[src/rtl/matmul_tile_sequencer.sv]
// matmul_tile_sequencer
// Walks one C = A*B job (M x K times K x N) tile by tile: row tiles outermost,
// column tiles next, K-slices innermost. Each K-slice becomes one tile command
// on a valid/ready handshake. The command carries edge-clipped extents and
// accumulator clear (first) / write-back (last) flags.
// Optional feature: define MATMUL_SEQ_PERF_EN to add the perf_stall and
// perf_cmds saturating counters. Without it those ports do not exist.
module matmul_tile_sequencer #(
    parameter int DIM_W  = 16,
    parameter int TILE_M = 4,
    parameter int TILE_N = 4,
    parameter int TILE_K = 8
) (
    input  logic                          clk,
    input  logic                          rst,
    input  logic                          cfg_valid,
    output logic                          cfg_ready,
    input  logic [DIM_W-1:0]              cfg_m,
    input  logic [DIM_W-1:0]              cfg_k,
    input  logic [DIM_W-1:0]              cfg_n,
    input  logic                          abort,
    output logic                          cmd_valid,
    input  logic                          cmd_ready,
    output logic [DIM_W-1:0]              cmd_row,
    output logic [DIM_W-1:0]              cmd_col,
    output logic [DIM_W-1:0]              cmd_kofs,
    output logic [$clog2(TILE_M+1)-1:0]   cmd_rows,
    output logic [$clog2(TILE_N+1)-1:0]   cmd_cols,
    output logic [$clog2(TILE_K+1)-1:0]   cmd_kcnt,
    output logic                          cmd_first,
    output logic                          cmd_last,
    output logic                          busy,
    output logic                          done,
    output logic                          err
`ifdef MATMUL_SEQ_PERF_EN
    ,
    output logic [31:0]                   perf_stall,
    output logic [31:0]                   perf_cmds
`endif
);

    localparam int RW = $clog2(TILE_M + 1);
    localparam int CW = $clog2(TILE_N + 1);
    localparam int KW = $clog2(TILE_K + 1);

    // Tile sizes widened by one bit so origin + tile never wraps.
    localparam logic [DIM_W:0] TM_X = (DIM_W + 1)'(TILE_M);
    localparam logic [DIM_W:0] TN_X = (DIM_W + 1)'(TILE_N);
    localparam logic [DIM_W:0] TK_X = (DIM_W + 1)'(TILE_K);

    typedef enum logic [1:0] {
        IDLE  = 2'd0,
        ISSUE = 2'd1,
        DONE  = 2'd2
    } state_t;

    state_t state;
    state_t state_next;

    logic [DIM_W-1:0] m_q, k_q, n_q;
    logic [DIM_W-1:0] m_next, k_next, n_next;
    logic [DIM_W-1:0] row_q, col_q, kofs_q;
    logic [DIM_W-1:0] row_next, col_next, kofs_next;
    logic             err_next;
    logic             handshake;

    logic [DIM_W:0]   row_sum, col_sum, kofs_sum;
    logic             row_end, col_end, k_end;

    logic [DIM_W:0]   rem_rows, rem_cols, rem_k;
    logic [RW-1:0]    rows_next;
    logic [CW-1:0]    cols_next;
    logic [KW-1:0]    kcnt_next;
    logic             first_next, last_next;

    // Where each counter would move next and whether it is on its final tile.
    always_comb begin
        row_sum  = {1'b0, row_q}  + TM_X;
        col_sum  = {1'b0, col_q}  + TN_X;
        kofs_sum = {1'b0, kofs_q} + TK_X;
        row_end  = row_sum  >= {1'b0, m_q};
        col_end  = col_sum  >= {1'b0, n_q};
        k_end    = kofs_sum >= {1'b0, k_q};
    end

    // Next-state and next-counter logic; abort wins over a same-cycle handshake.
    always_comb begin
        state_next = state;
        m_next     = m_q;
        k_next     = k_q;
        n_next     = n_q;
        row_next   = row_q;
        col_next   = col_q;
        kofs_next  = kofs_q;
        err_next   = 1'b0;
        handshake  = 1'b0;
        case (state)
            IDLE: begin
                if (cfg_valid) begin
                    if (cfg_m == '0 || cfg_k == '0 || cfg_n == '0) begin
                        err_next = 1'b1;
                    end else begin
                        m_next     = cfg_m;
                        k_next     = cfg_k;
                        n_next     = cfg_n;
                        row_next   = '0;
                        col_next   = '0;
                        kofs_next  = '0;
                        state_next = ISSUE;
                    end
                end
            end
            ISSUE: begin
                if (abort) begin
                    state_next = IDLE;
                end else if (cmd_ready) begin
                    handshake = 1'b1;
                    if (k_end && col_end && row_end) begin
                        state_next = DONE;
                    end else if (!k_end) begin
                        kofs_next = DIM_W'(kofs_sum);
                    end else if (!col_end) begin
                        kofs_next = '0;
                        col_next  = DIM_W'(col_sum);
                    end else begin
                        kofs_next = '0;
                        col_next  = '0;
                        row_next  = DIM_W'(row_sum);
                    end
                end
            end
            DONE: begin
                state_next = IDLE;
            end
            default: begin
                state_next = IDLE;
            end
        endcase
    end

    // Clipped extents and flags for the command that will be presented next cycle.
    always_comb begin
        rem_rows   = {1'b0, m_next} - {1'b0, row_next};
        rem_cols   = {1'b0, n_next} - {1'b0, col_next};
        rem_k      = {1'b0, k_next} - {1'b0, kofs_next};
        rows_next  = (rem_rows >= TM_X) ? RW'(TILE_M) : RW'(rem_rows);
        cols_next  = (rem_cols >= TN_X) ? CW'(TILE_N) : CW'(rem_cols);
        kcnt_next  = (rem_k >= TK_X)    ? KW'(TILE_K) : KW'(rem_k);
        first_next = (kofs_next == '0);
        last_next  = ({1'b0, kofs_next} + TK_X) >= {1'b0, k_next};
    end

    // State register.
    always_ff @(posedge clk) begin
        if (rst) begin
            state <= IDLE;
        end else begin
            state <= state_next;
        end
    end

    // Job dimensions, tile counters and all registered outputs.
    always_ff @(posedge clk) begin
        if (rst) begin
            m_q       <= '0;
            k_q       <= '0;
            n_q       <= '0;
            row_q     <= '0;
            col_q     <= '0;
            kofs_q    <= '0;
            cfg_ready <= 1'b1;
            cmd_valid <= 1'b0;
            busy      <= 1'b0;
            done      <= 1'b0;
            err       <= 1'b0;
            cmd_row   <= '0;
            cmd_col   <= '0;
            cmd_kofs  <= '0;
            cmd_rows  <= '0;
            cmd_cols  <= '0;
            cmd_kcnt  <= '0;
            cmd_first <= 1'b0;
            cmd_last  <= 1'b0;
        end else begin
            m_q       <= m_next;
            k_q       <= k_next;
            n_q       <= n_next;
            row_q     <= row_next;
            col_q     <= col_next;
            kofs_q    <= kofs_next;
            cfg_ready <= (state_next == IDLE);
            cmd_valid <= (state_next == ISSUE);
            busy      <= (state_next != IDLE);
            done      <= (state_next == DONE);
            err       <= err_next;
            if (state_next == ISSUE) begin
                cmd_row   <= row_next;
                cmd_col   <= col_next;
                cmd_kofs  <= kofs_next;
                cmd_rows  <= rows_next;
                cmd_cols  <= cols_next;
                cmd_kcnt  <= kcnt_next;
                cmd_first <= first_next;
                cmd_last  <= last_next;
            end
        end
    end

`ifdef MATMUL_SEQ_PERF_EN
    logic accept;
    assign accept = (state == IDLE) && (state_next == ISSUE);

    // Saturating stall and issued-command counters, cleared per accepted job.
    always_ff @(posedge clk) begin
        if (rst || accept) begin
            perf_stall <= '0;
            perf_cmds  <= '0;
        end else begin
            if (cmd_valid && !cmd_ready && perf_stall != '1) begin
                perf_stall <= perf_stall + 32'd1;
            end
            if (handshake && perf_cmds != '1) begin
                perf_cmds <= perf_cmds + 32'd1;
            end
        end
    end
`else
    logic unused_handshake;
    assign unused_handshake = handshake;
`endif

endmodule

[config.mk]
export PLATFORM = asap7
export DESIGN_NAME = matmul_tile_sequencer
export DESIGN_NICKNAME = d
export VERILOG_FILES = /design/src/rtl/matmul_tile_sequencer.sv
export SDC_FILE = /design/constraint.sdc
export NUM_CORES = 1
export LEC_CHECK = 0
export BUFFER_PORTS_ARGS = -buffer_cell BUFx2_ASAP7_75t_R
export CAP_MARGIN = 20
export CORE_ASPECT_RATIO = 0.75
export CORE_MARGIN = 1.2
export CORE_UTILIZATION = 35
export CORNER = TC
export DETAILED_ROUTE_END_ITERATION = 12
export MAX_ROUTING_LAYER = M5
export PLACE_DENSITY = 0.59
export SLEW_MARGIN = 20
export SYNTH_ARGS = -nofsm -noshare
export SYNTH_HDL_FRONTEND = slang
export SYNTH_SLANG_ARGS = --single-unit
[constraint.sdc]
# times in ps, capacitances in fF
create_clock -name clk -period 1210 [get_ports clk]
set_clock_uncertainty 20 [all_clocks]
set_input_delay 181.5 -clock clk [delete_from_list [all_inputs] [get_ports clk]]
set_output_delay 181.5 -clock clk [all_outputs]
set_load 1 [all_outputs]
==> flow_summary.yaml, run 1 <==
grt:
  grt_pass1_vias: 14290
  grt_pass1_wl_mm: 8.352
  grt_max_degree: 79
  track_usage: 0.1194
  grt_overflow_total: 0
clock_tree:
  cts_tree: "done"
  cts_hold_buf: 0
  cts.sinks: 161
  clk_latency_ps: 86
  clockBufferDepth: 2
  cts-htree-levels: 4
  cts_resized: 0
  postCtsSetupRepairBufs: 0
  cts_buffers: 17
  path_clk_slew_ps: 13
  cts_root_buffer: "BUFx8"
floorplan:
  start_util: 0.3543
  die_w_um: 30.73
  ios: 118
  die_h_um: 23.65
  row_count: 78
  core_area_um2: 594.8
  die_area_um2: 726.8
sta:
  slew_viol_final: 0
  clock.fmax_mhz: 959.8
  finalHoldViolations: 0
  rsz0062_at_grt: "no"
  tns_ps: 0
  whs_ps: 39.75
  relSlewSlack: 0.3523
  finalSetupViolCount: 0
  worst_pin_slew_ps: 207.3
  fin_crit_sh: 0.8611
  layout_min_cycle_time_ps: 1042
critical_path:
  crit_chain: "OR5x1, BUFx3, OR4x1, XNOR2x1, OA211x2, OA33x2, AOI21x1, NAND2x1, AO21x1, OA21x2, INVx1, FAx1, INVx1, FAx1, XOR2x2, XNOR2x2, OR5x1, OR4x1, OR5x1, OR5x1, OR5x1, OAI22x1, AND2x2"
  cpMostUsedCell: "OR5x1"
  critPathMaxStageDelay_ps: 93
  slowest_stage: "DFFHQNx1"
  critical_path_class: "reg2reg"
  endpoint_kind: "register"
  worstPathMaxFanout: 16
  cp.arrival_ps: 1090
  cp.required_ps: 1258
  cp.buffers_inverters: 3
  cpLargestDelayFamily: "simple AND/OR/NAND/NOR gates"
  worst_setup_path_start_kind: "register"
final_layout:
  num-nets-final: 1843
  fin_area_um2: 225.1
  multi_input_area_um2: 147.8
  syn_to_final_growth_pct: 6.822
  antenna_cells: 0
  drive_gt1_frac: 0.3894
  fillCellCount: 2875
  layout_commonest_cell: "INVx1"
  final_cell_mix: "168 x INVx1, 161 x DFFHQNx1, 143 x AND2x2"
  ff_latch_area_um2: 46.95
synthesis:
  ys_seq_area_frac: 0.2228
  synth_cell_types: 49
  ys_async_sr_fraction: 0
  synth_nets: 1804
  synth_area_per_cell_um2: 0.1208
  syn_inst: 1745
  synth_seq_cells: 161
  synth-main-ff-cell: "DFFHQNx1"
  synth_warnings: 1
  synth_area_um2: 210.7
placement:
  hpwl_mm: 4.332
  portBuffers: 117
  post_dp_cell_area_um2: 217.4
  gp_congestion: 0.6755
drt:
  wl_mm: 5.707
  num_vias: 16950
  wl_per_cell_um: 2.866
  vias_per_cell: 8.515
  drtPass1Iterations: 6
  dr.first_iter.drc_count: 417
  detail-route-antenna-nets: 0
  drc: 0
pwr:
  power_density_mw_per_mm2: 2252
  p_total_mw: 0.5069
  leakage_nw: 202.6
  ir_worst_vdd_mv: 1.288
status:
  status: "complete, no violations"
job:
  cap_violations: 0
hold_path:
  worstHoldPathType: "reg2reg"
-- cell usage after synthesis (all sizes together) (12+ instances only) --
cell type	instances	area, um2
AND4	23	2.347
NAND2	74	6.474
NOR3	16	2.566
INV	170	7.450
AO31	17	3.966
MAJ	35	4.593
OR5	19	2.216
OA31	20	4.374
OR3	94	8.238
AO22	12	1.589
NOR2	123	10.76
XOR2	23	3.689
AND3	52	4.549
AOI21	40	4.666
OR4	39	3.980
OA211	77	8.981
AO21	131	11.47
XNOR2	94	15.10
OA21	47	4.797
BUF	107	8.486
AND2	143	12.51
OAI21	28	3.266
OR2	53	4.636
DFFHQN	161	46.95
AO32	29	3.383
AND5	15	1.925
AO221	17	2.493
AOI221	12	2.449
-- flip-flops by register name, summed over array words and instances, names as in the netlist, 2 cells and up --
name and cells:
cmd_col 16, cmd_cols 3, cmd_kcnt 4, cmd_kofs 16, cmd_row 16, cmd_rows 3
col_q 16, k_q 16, kofs_q 16, m_q 16, n_q 16, row_q 16
state 2
-- final cells by class --
type	count	share of cell area
repair buffers	127	0.04385
well taps	196	0.02539
flip-flops and latches	161	0.2086
clock buffers	21	0.02850
multi-input cells	1307	0.6568
clock inverters	9	0.003757
inverters	170	0.03316
-- cell families (layout without fill, tap and decap cells) --
logic type / after synthesis / in the layout / synth area share
AOI/OAI and AO/OA: 487 / 487 / 0.2907
DFF: 161 / 161 / 0.2228
buffers and inverters: 277 / 327 / 0.07562
adders and majority gates: 41 / 41 / 0.02761
xor gates and xnor gates: 117 / 117 / 0.08919
and+or+nand+nor: 662 / 662 / 0.2941
-- report_power, final --
| part | internal, mW | total (mW) | switching, mW |
|---|---|---|---|
| registers | 0.168 | 0.174 | 0.00613 |
| logic | 0.0676 | 0.141 | 0.0733 |
| clock network | 0.117 | 0.192 | 0.0750 |
| total | 0.352 | 0.507 | 0.154 |
-- path summary, 6_finish.rpt --
| check | startpoint | endpoint | slack, ps | depth (start not counted) |
|---|---|---|---|---|
| worst max-delay path | col_q[2] | cmd_rows[0] | 168 | 23 |
| worst min-delay path | cmd_kofs[13] | cmd_kofs[13] | 40 | 1 |
| worst max register to register | col_q[2] | cmd_rows[0] | 168 | 23 |
| worst min register to register | cmd_kofs[13] | cmd_kofs[13] | 40 | 1 |
-- worst register-to-register path: cells and delay by family (launching register included) --
family	cells	stage delay [ps]
simple gates	9	449
compound gates	6	222
flops	1	93
fa+ha+maj	2	56
buf+inv	3	74
xor+xnor	3	115
-- layer usage --
| layer | wire length, um | vias up | track usage |
|---|---|---|---|
| M7 | 0 | - | - |
| M1 | - | 6276 | - |
| M5 | 138 | 0 | 0.01638 |
| M3 | 2507 | 1191 | 0.1653 |
| M6 | 0 | 0 | - |
| M4 | 646 | 128 | 0.03043 |
| M2 | 2415 | 9358 | 0.2366 |
-- through the flow --
stage / worst slack [ps] / cells / util
global route: 142.1 / 1991 / 0.3785
detailed placement: 170.5 / 1960 / 0.3655
CTS: 171.0 / 1990 / 0.3777
floorplan: 154.5 / 1745 / -
finish: 168.1 / 1991 / 0.3785
global placement: 179.9 / 1960 / 0.3655
Note: power is estimated with default switching activity, not from simulation.
==> inputs of run 2 (changes only) <==
--- a/config.mk
+++ b/config.mk
@@ -9,11 +9,10 @@
 export CAP_MARGIN = 20
 export CORE_ASPECT_RATIO = 0.75
 export CORE_MARGIN = 1.2
-export CORE_UTILIZATION = 35
+export CORE_UTILIZATION = 45
 export CORNER = TC
 export DETAILED_ROUTE_END_ITERATION = 12
-export MAX_ROUTING_LAYER = M5
-export PLACE_DENSITY = 0.59
+export PLACE_DENSITY = 0.7
 export SLEW_MARGIN = 20
 export SYNTH_ARGS = -nofsm -noshare
 export SYNTH_HDL_FRONTEND = slang
==> flow_summary.yaml, run 2 (same netlist as run 1, synthesis figures left out) <==
grt:
  grt_pass1_vias: 14650
  grt_overflow_total: 0
  grtUsagem2: 0.2679
  grt_max_degree: 89
  track_usage: 0.1069
  use_m4: 0.03596
  grtUsagem3: 0.1967
  busiest_layer: "M2"
  grt_pass1_wl_mm: 8.033
floorplan:
  row_count: 68
  die_w_um: 27.39
  start_util: 0.4611
  core_area_um2: 457.1
  die_area_um2: 579.0
  ios: 118
  die_h_um: 21.14
sta:
  rsz0062_at_grt: "no"
  finalHoldViolations: 0
  relSlewSlack: 0.3507
  slew_viol_final: 0
  worst_pin_slew_ps: 207.8
  clock.fmax_mhz: 952.7
  tns_ps: 0
  fin_crit_sh: 0.8675
  setup_slack_ps: 160.3
  finalSetupViolCount: 0
  whs_ps: 39.94
  layout_min_cycle_time_ps: 1050
clock_tree:
  cts_hold_buf: 0
  cts_tree: "done"
  clockBufferDepth: 2
  cts_resized: 0
  clk_latency_ps: 82
  cts-htree-levels: 4
  cts_root_buffer: "BUFx8"
  cts.sinks: 161
  postCtsSetupRepairBufs: 0
  path_clk_slew_ps: 14
  cts_buffers: 17
final_layout:
  drive_gt1_frac: 0.3898
  final_cell_mix: "168 x INVx1, 161 x DFFHQNx1, 143 x AND2x2"
  fin_cells: 1932
  syn_to_final_growth_pct: 6.642
  num-nets-final: 1842
  layout_commonest_cell: "INVx1"
  antenna_cells: 0
critical_path:
  r2r_start: "col_q[2]"
  cpMostUsedCell: "OR5x1"
  crit_chain: "OR5x1, BUFx3, OR4x1, XNOR2x1, OA211x2, OA33x2, AOI21x1, NAND2x1, AO21x1, OA21x2, INVx1, FAx1, INVx1, FAx1, XOR2x2, XNOR2x2, OR5x1, OR4x1, OR5x1, OR5x1, OR5x1, OAI22x1, AND2x2"
  worstPathMaxFanout: 16
  startpoint: "col_q[2]"
  slowest_stage: "DFFHQNx1"
  worst_setup_path_start_kind: "register"
  endpoint_kind: "register"
  cp.arrival_ps: 1095
  critPathMaxStageDelay_ps: 94
  critical_path_class: "reg2reg"
  cp.required_ps: 1255
drt:
  wl_per_cell_um: 2.743
  drtPass1Iterations: 4
  dr.first_iter.drc_count: 387
  detail-route-antenna-nets: 0
  wl_mm: 5.299
  num_vias: 16880
  vias_per_cell: 8.734
  drc: 0
hold_path:
  hp-start: "cmd_kofs[13]"
  worstHoldPathType: "reg2reg"
pwr:
  power_density_mw_per_mm2: 2382
  ir_worst_vdd_mv: 1.196
  leakage_nw: 204.1
placement:
  hpwl_mm: 3.993
  place_inst: 1900
  place_ws_ps: 169.4
  gp_congestion: 0.6149
  portBuffers: 117
job:
  cap_violations: 0
status:
  status: "complete, no violations"
==> run 2: changes by cell type in the layout (fill, tap and decap cells not counted) <==
cell          change
CKINVDCx6p67      +2
BUFx3             +1
BUFx10            +1
INVx6             -2
BUFx24            +2
INVx3             -3
BUFx6f            -1
INVx5             +1
==> run 2: critical path, delay by kind of cell, from the launching register on <==
family / cells / cell delay (ps)
adders and majority gates: 2 / 56
buffers and inverters: 3 / 73
and+or+nand+nor: 9 / 447
DFF: 1 / 94
xor gates and xnor gates: 3 / 114
AOI/OAI and AO/OA: 6 / 220
==> run 2: path summary, 6_finish.rpt <==
path | to | slack, ps | cells past startpoint
setup reg to reg | cmd_rows[1] | 160 | 23
setup / recovery | cmd_rows[1] | 160 | 23
hold / removal | cmd_kofs[13] | 40 | 1
hold reg to reg | cmd_kofs[13] | 40 | 1
==> run 2: final cells by class <==
cell class / count / area (um2)
clock inverters: 7 / 1.196
clock buffers: 25 / 7.932
well taps: 136 / 3.966
inverters: 170 / 7.465
fillers: 2256 / 232.3
repair buffers: 126 / 9.375
multi-input cells: 1307 / 147.8
flip-flops and latches: 161 / 46.95
==> run 2: metal layers <==
metal | routed length (um) | vias up
M5 | 124 | 4
M6 | 1 | 2
M4 | 631 | 120
M3 | 2392 | 1202
M1 | - | 6277
M7 | 0 | -
M2 | 2150 | 9270
==> run 2: metrics by stage <==
| step | power [mW] | cell area (um2) | utilization |
|---|---|---|---|
| after floorplan | 0.2974 | 210.7 | - |
| after global placement | 0.3158 | 215.6 | 0.4717 |
| after detailed placement | 0.3167 | 215.6 | 0.4717 |
| after CTS | 0.5362 | 224.7 | 0.4917 |
| after global routing | 0.5484 | 224.7 | 0.4917 |
| final | 0.5354 | 224.7 | 0.4917 |
==> run 2: power breakdown <==
group | switching (mW) | leakage (nW) | internal, mW
clock network | 0.0769 | 13.6 | 0.145
registers | 0.00618 | 35.9 | 0.168
logic | 0.0726 | 155 | 0.0670
total | 0.156 | 204 | 0.380
==> inputs of run 3 (changes only) <==
--- a/config.mk
+++ b/config.mk
@@ -12,7 +12,7 @@
 export CORE_UTILIZATION = 45
 export CORNER = TC
 export DETAILED_ROUTE_END_ITERATION = 12
-export PLACE_DENSITY = 0.7
+export GPL_ROUTABILITY_DRIVEN = 0
 export SLEW_MARGIN = 20
 export SYNTH_ARGS = -nofsm -noshare
 export SYNTH_HDL_FRONTEND = slang
==> flow_summary.yaml, run 3 (same netlist as run 1, synthesis figures left out) <==
drt:
  drtPass1Iterations: 4
  dr.first_iter.drc_count: 428
  vias_per_cell: 8.653
  num_vias: 16730
  wl_m4_um: 523
  dr_wl_m3_mm: 2.524
  drc: 0
  detail-route-antenna-nets: 0
  routedLengthm2_mm: 2.353
  wl_mm: 5.525
  wl_per_cell_um: 2.858
sta:
  relSlewSlack: 0.3540
  worst_pin_slew_ps: 206.7
  layout_min_cycle_time_ps: 1052
  clock.fmax_mhz: 950.9
  slew_viol_final: 0
  rsz0062_at_grt: "no"
  tns_ps: 0
  fin_crit_sh: 0.8691
  finalHoldViolations: 0
  setup_slack_ps: 158.4
  finalSetupViolCount: 0
final_layout:
  num-nets-final: 1843
  fin_area_um2: 223.9
  final_cell_mix: "168 x INVx1, 161 x DFFHQNx1, 143 x AND2x2"
  syn_to_final_growth_pct: 6.234
  drive_gt1_frac: 0.3901
  antenna_cells: 0
  layout_commonest_cell: "INVx1"
placement:
  post_dp_cell_area_um2: 215.7
  place_ws_ps: 166.6
  portBuffers: 117
  hpwl_mm: 4.152
clock_tree:
  postCtsSetupRepairBufs: 0
  clockBufferDepth: 2
  cts.sinks: 161
  clk_latency_ps: 84
  cts-htree-levels: 4
  cts_resized: 0
  cts_root_buffer: "BUFx8"
  cts_tree: "done"
  cts_buffers: 17
  cts_hold_buf: 0
  path_clk_slew_ps: 14
pwr:
  leakage_nw: 202.2
  ir_worst_vdd_mv: 1.193
  p_total_mw: 0.5100
  power_density_mw_per_mm2: 2278
floorplan:
  die_area_um2: 579.0
  ios: 118
  die_w_um: 27.39
  core_area_um2: 457.1
  die_h_um: 21.14
  start_util: 0.4611
  row_count: 68
critical_path:
  endpoint_kind: "register"
  worst_setup_path_start_kind: "register"
  cp.required_ps: 1257
  cp.arrival_ps: 1098
  worstPathMaxFanout: 16
  critical_path_class: "reg2reg"
status:
  status: "complete, no violations"
hold_path:
  worstHoldPathType: "reg2reg"
grt:
  grt_overflow_total: 0
  grt_pass1_wl_mm: 8.287
  grt_max_degree: 60
  track_usage: 0.1123
  grt_pass1_vias: 14750
job:
  cap_violations: 0
-- run 3: metrics by stage --
step / cells / hold slack, ps / util
floorplan: 1745 / 36.36 / -
global placement: 1901 / 40.28 / 0.4720
detailed placement: 1901 / 40.79 / 0.4720
CTS: 1933 / 40.85 / 0.4898
global route: 1933 / 42.97 / 0.4898
finish: 1933 / 39.93 / 0.4898
-- run 3: area by class of cell --
type / instances / area (um2)
fillers: 2376 / 233.2
multi-input cells: 1307 / 147.8
flip-flops and latches: 161 / 46.95
repair buffers: 127 / 9.521
inverters: 170 / 7.465
clock buffers: 20 / 6.153
well taps: 136 / 3.966
clock inverters: 12 / 1.968
-- run 3: final timing paths --
kind                              startpoint      endpoint  slack [ps]  cells past startpoint
worst max-delay path                col_q[2]   cmd_rows[0]         158                     23
worst min-delay path            cmd_kofs[13]  cmd_kofs[13]          40                      1
worst max register to register      col_q[2]   cmd_rows[0]         158                     23
worst min register to register  cmd_kofs[13]  cmd_kofs[13]          40                      1
-- run 3: power breakdown --
part	internal, mW	total (mW)	switching [mW]
clock	0.115	0.196	0.0806
sequential	0.168	0.174	0.00613
combinational	0.0671	0.140	0.0730
-- run 3: layer usage --
layer  share of wire  global-route usage  vias up
M3              0.46              0.2100      987
M6                 0                   0        0
M5             0.022             0.02278        0
M4             0.095             0.03517      119
M2              0.43              0.2786     9342
M1                 -                   -     6278
M7                 0                   0        -
-- run 3: worst max-delay path, stage by stage (launching register included) --
cell,delay [ps]
DFFHQNx1,94
OR5x1,56
BUFx3,35
OR4x1,71
XNOR2x1,38
OA211x2,37
OA33x2,38
AOI21x1,27
NAND2x1,55
AO21x1,61
OA21x2,41
INVx1,17
FAx1,27
INVx1,20
FAx1,28
XOR2x2,42
XNOR2x2,34
OR5x1,46
OR4x1,39
OR5x1,47
OR5x1,47
OR5x1,61
OAI22x1,19
AND2x2,26
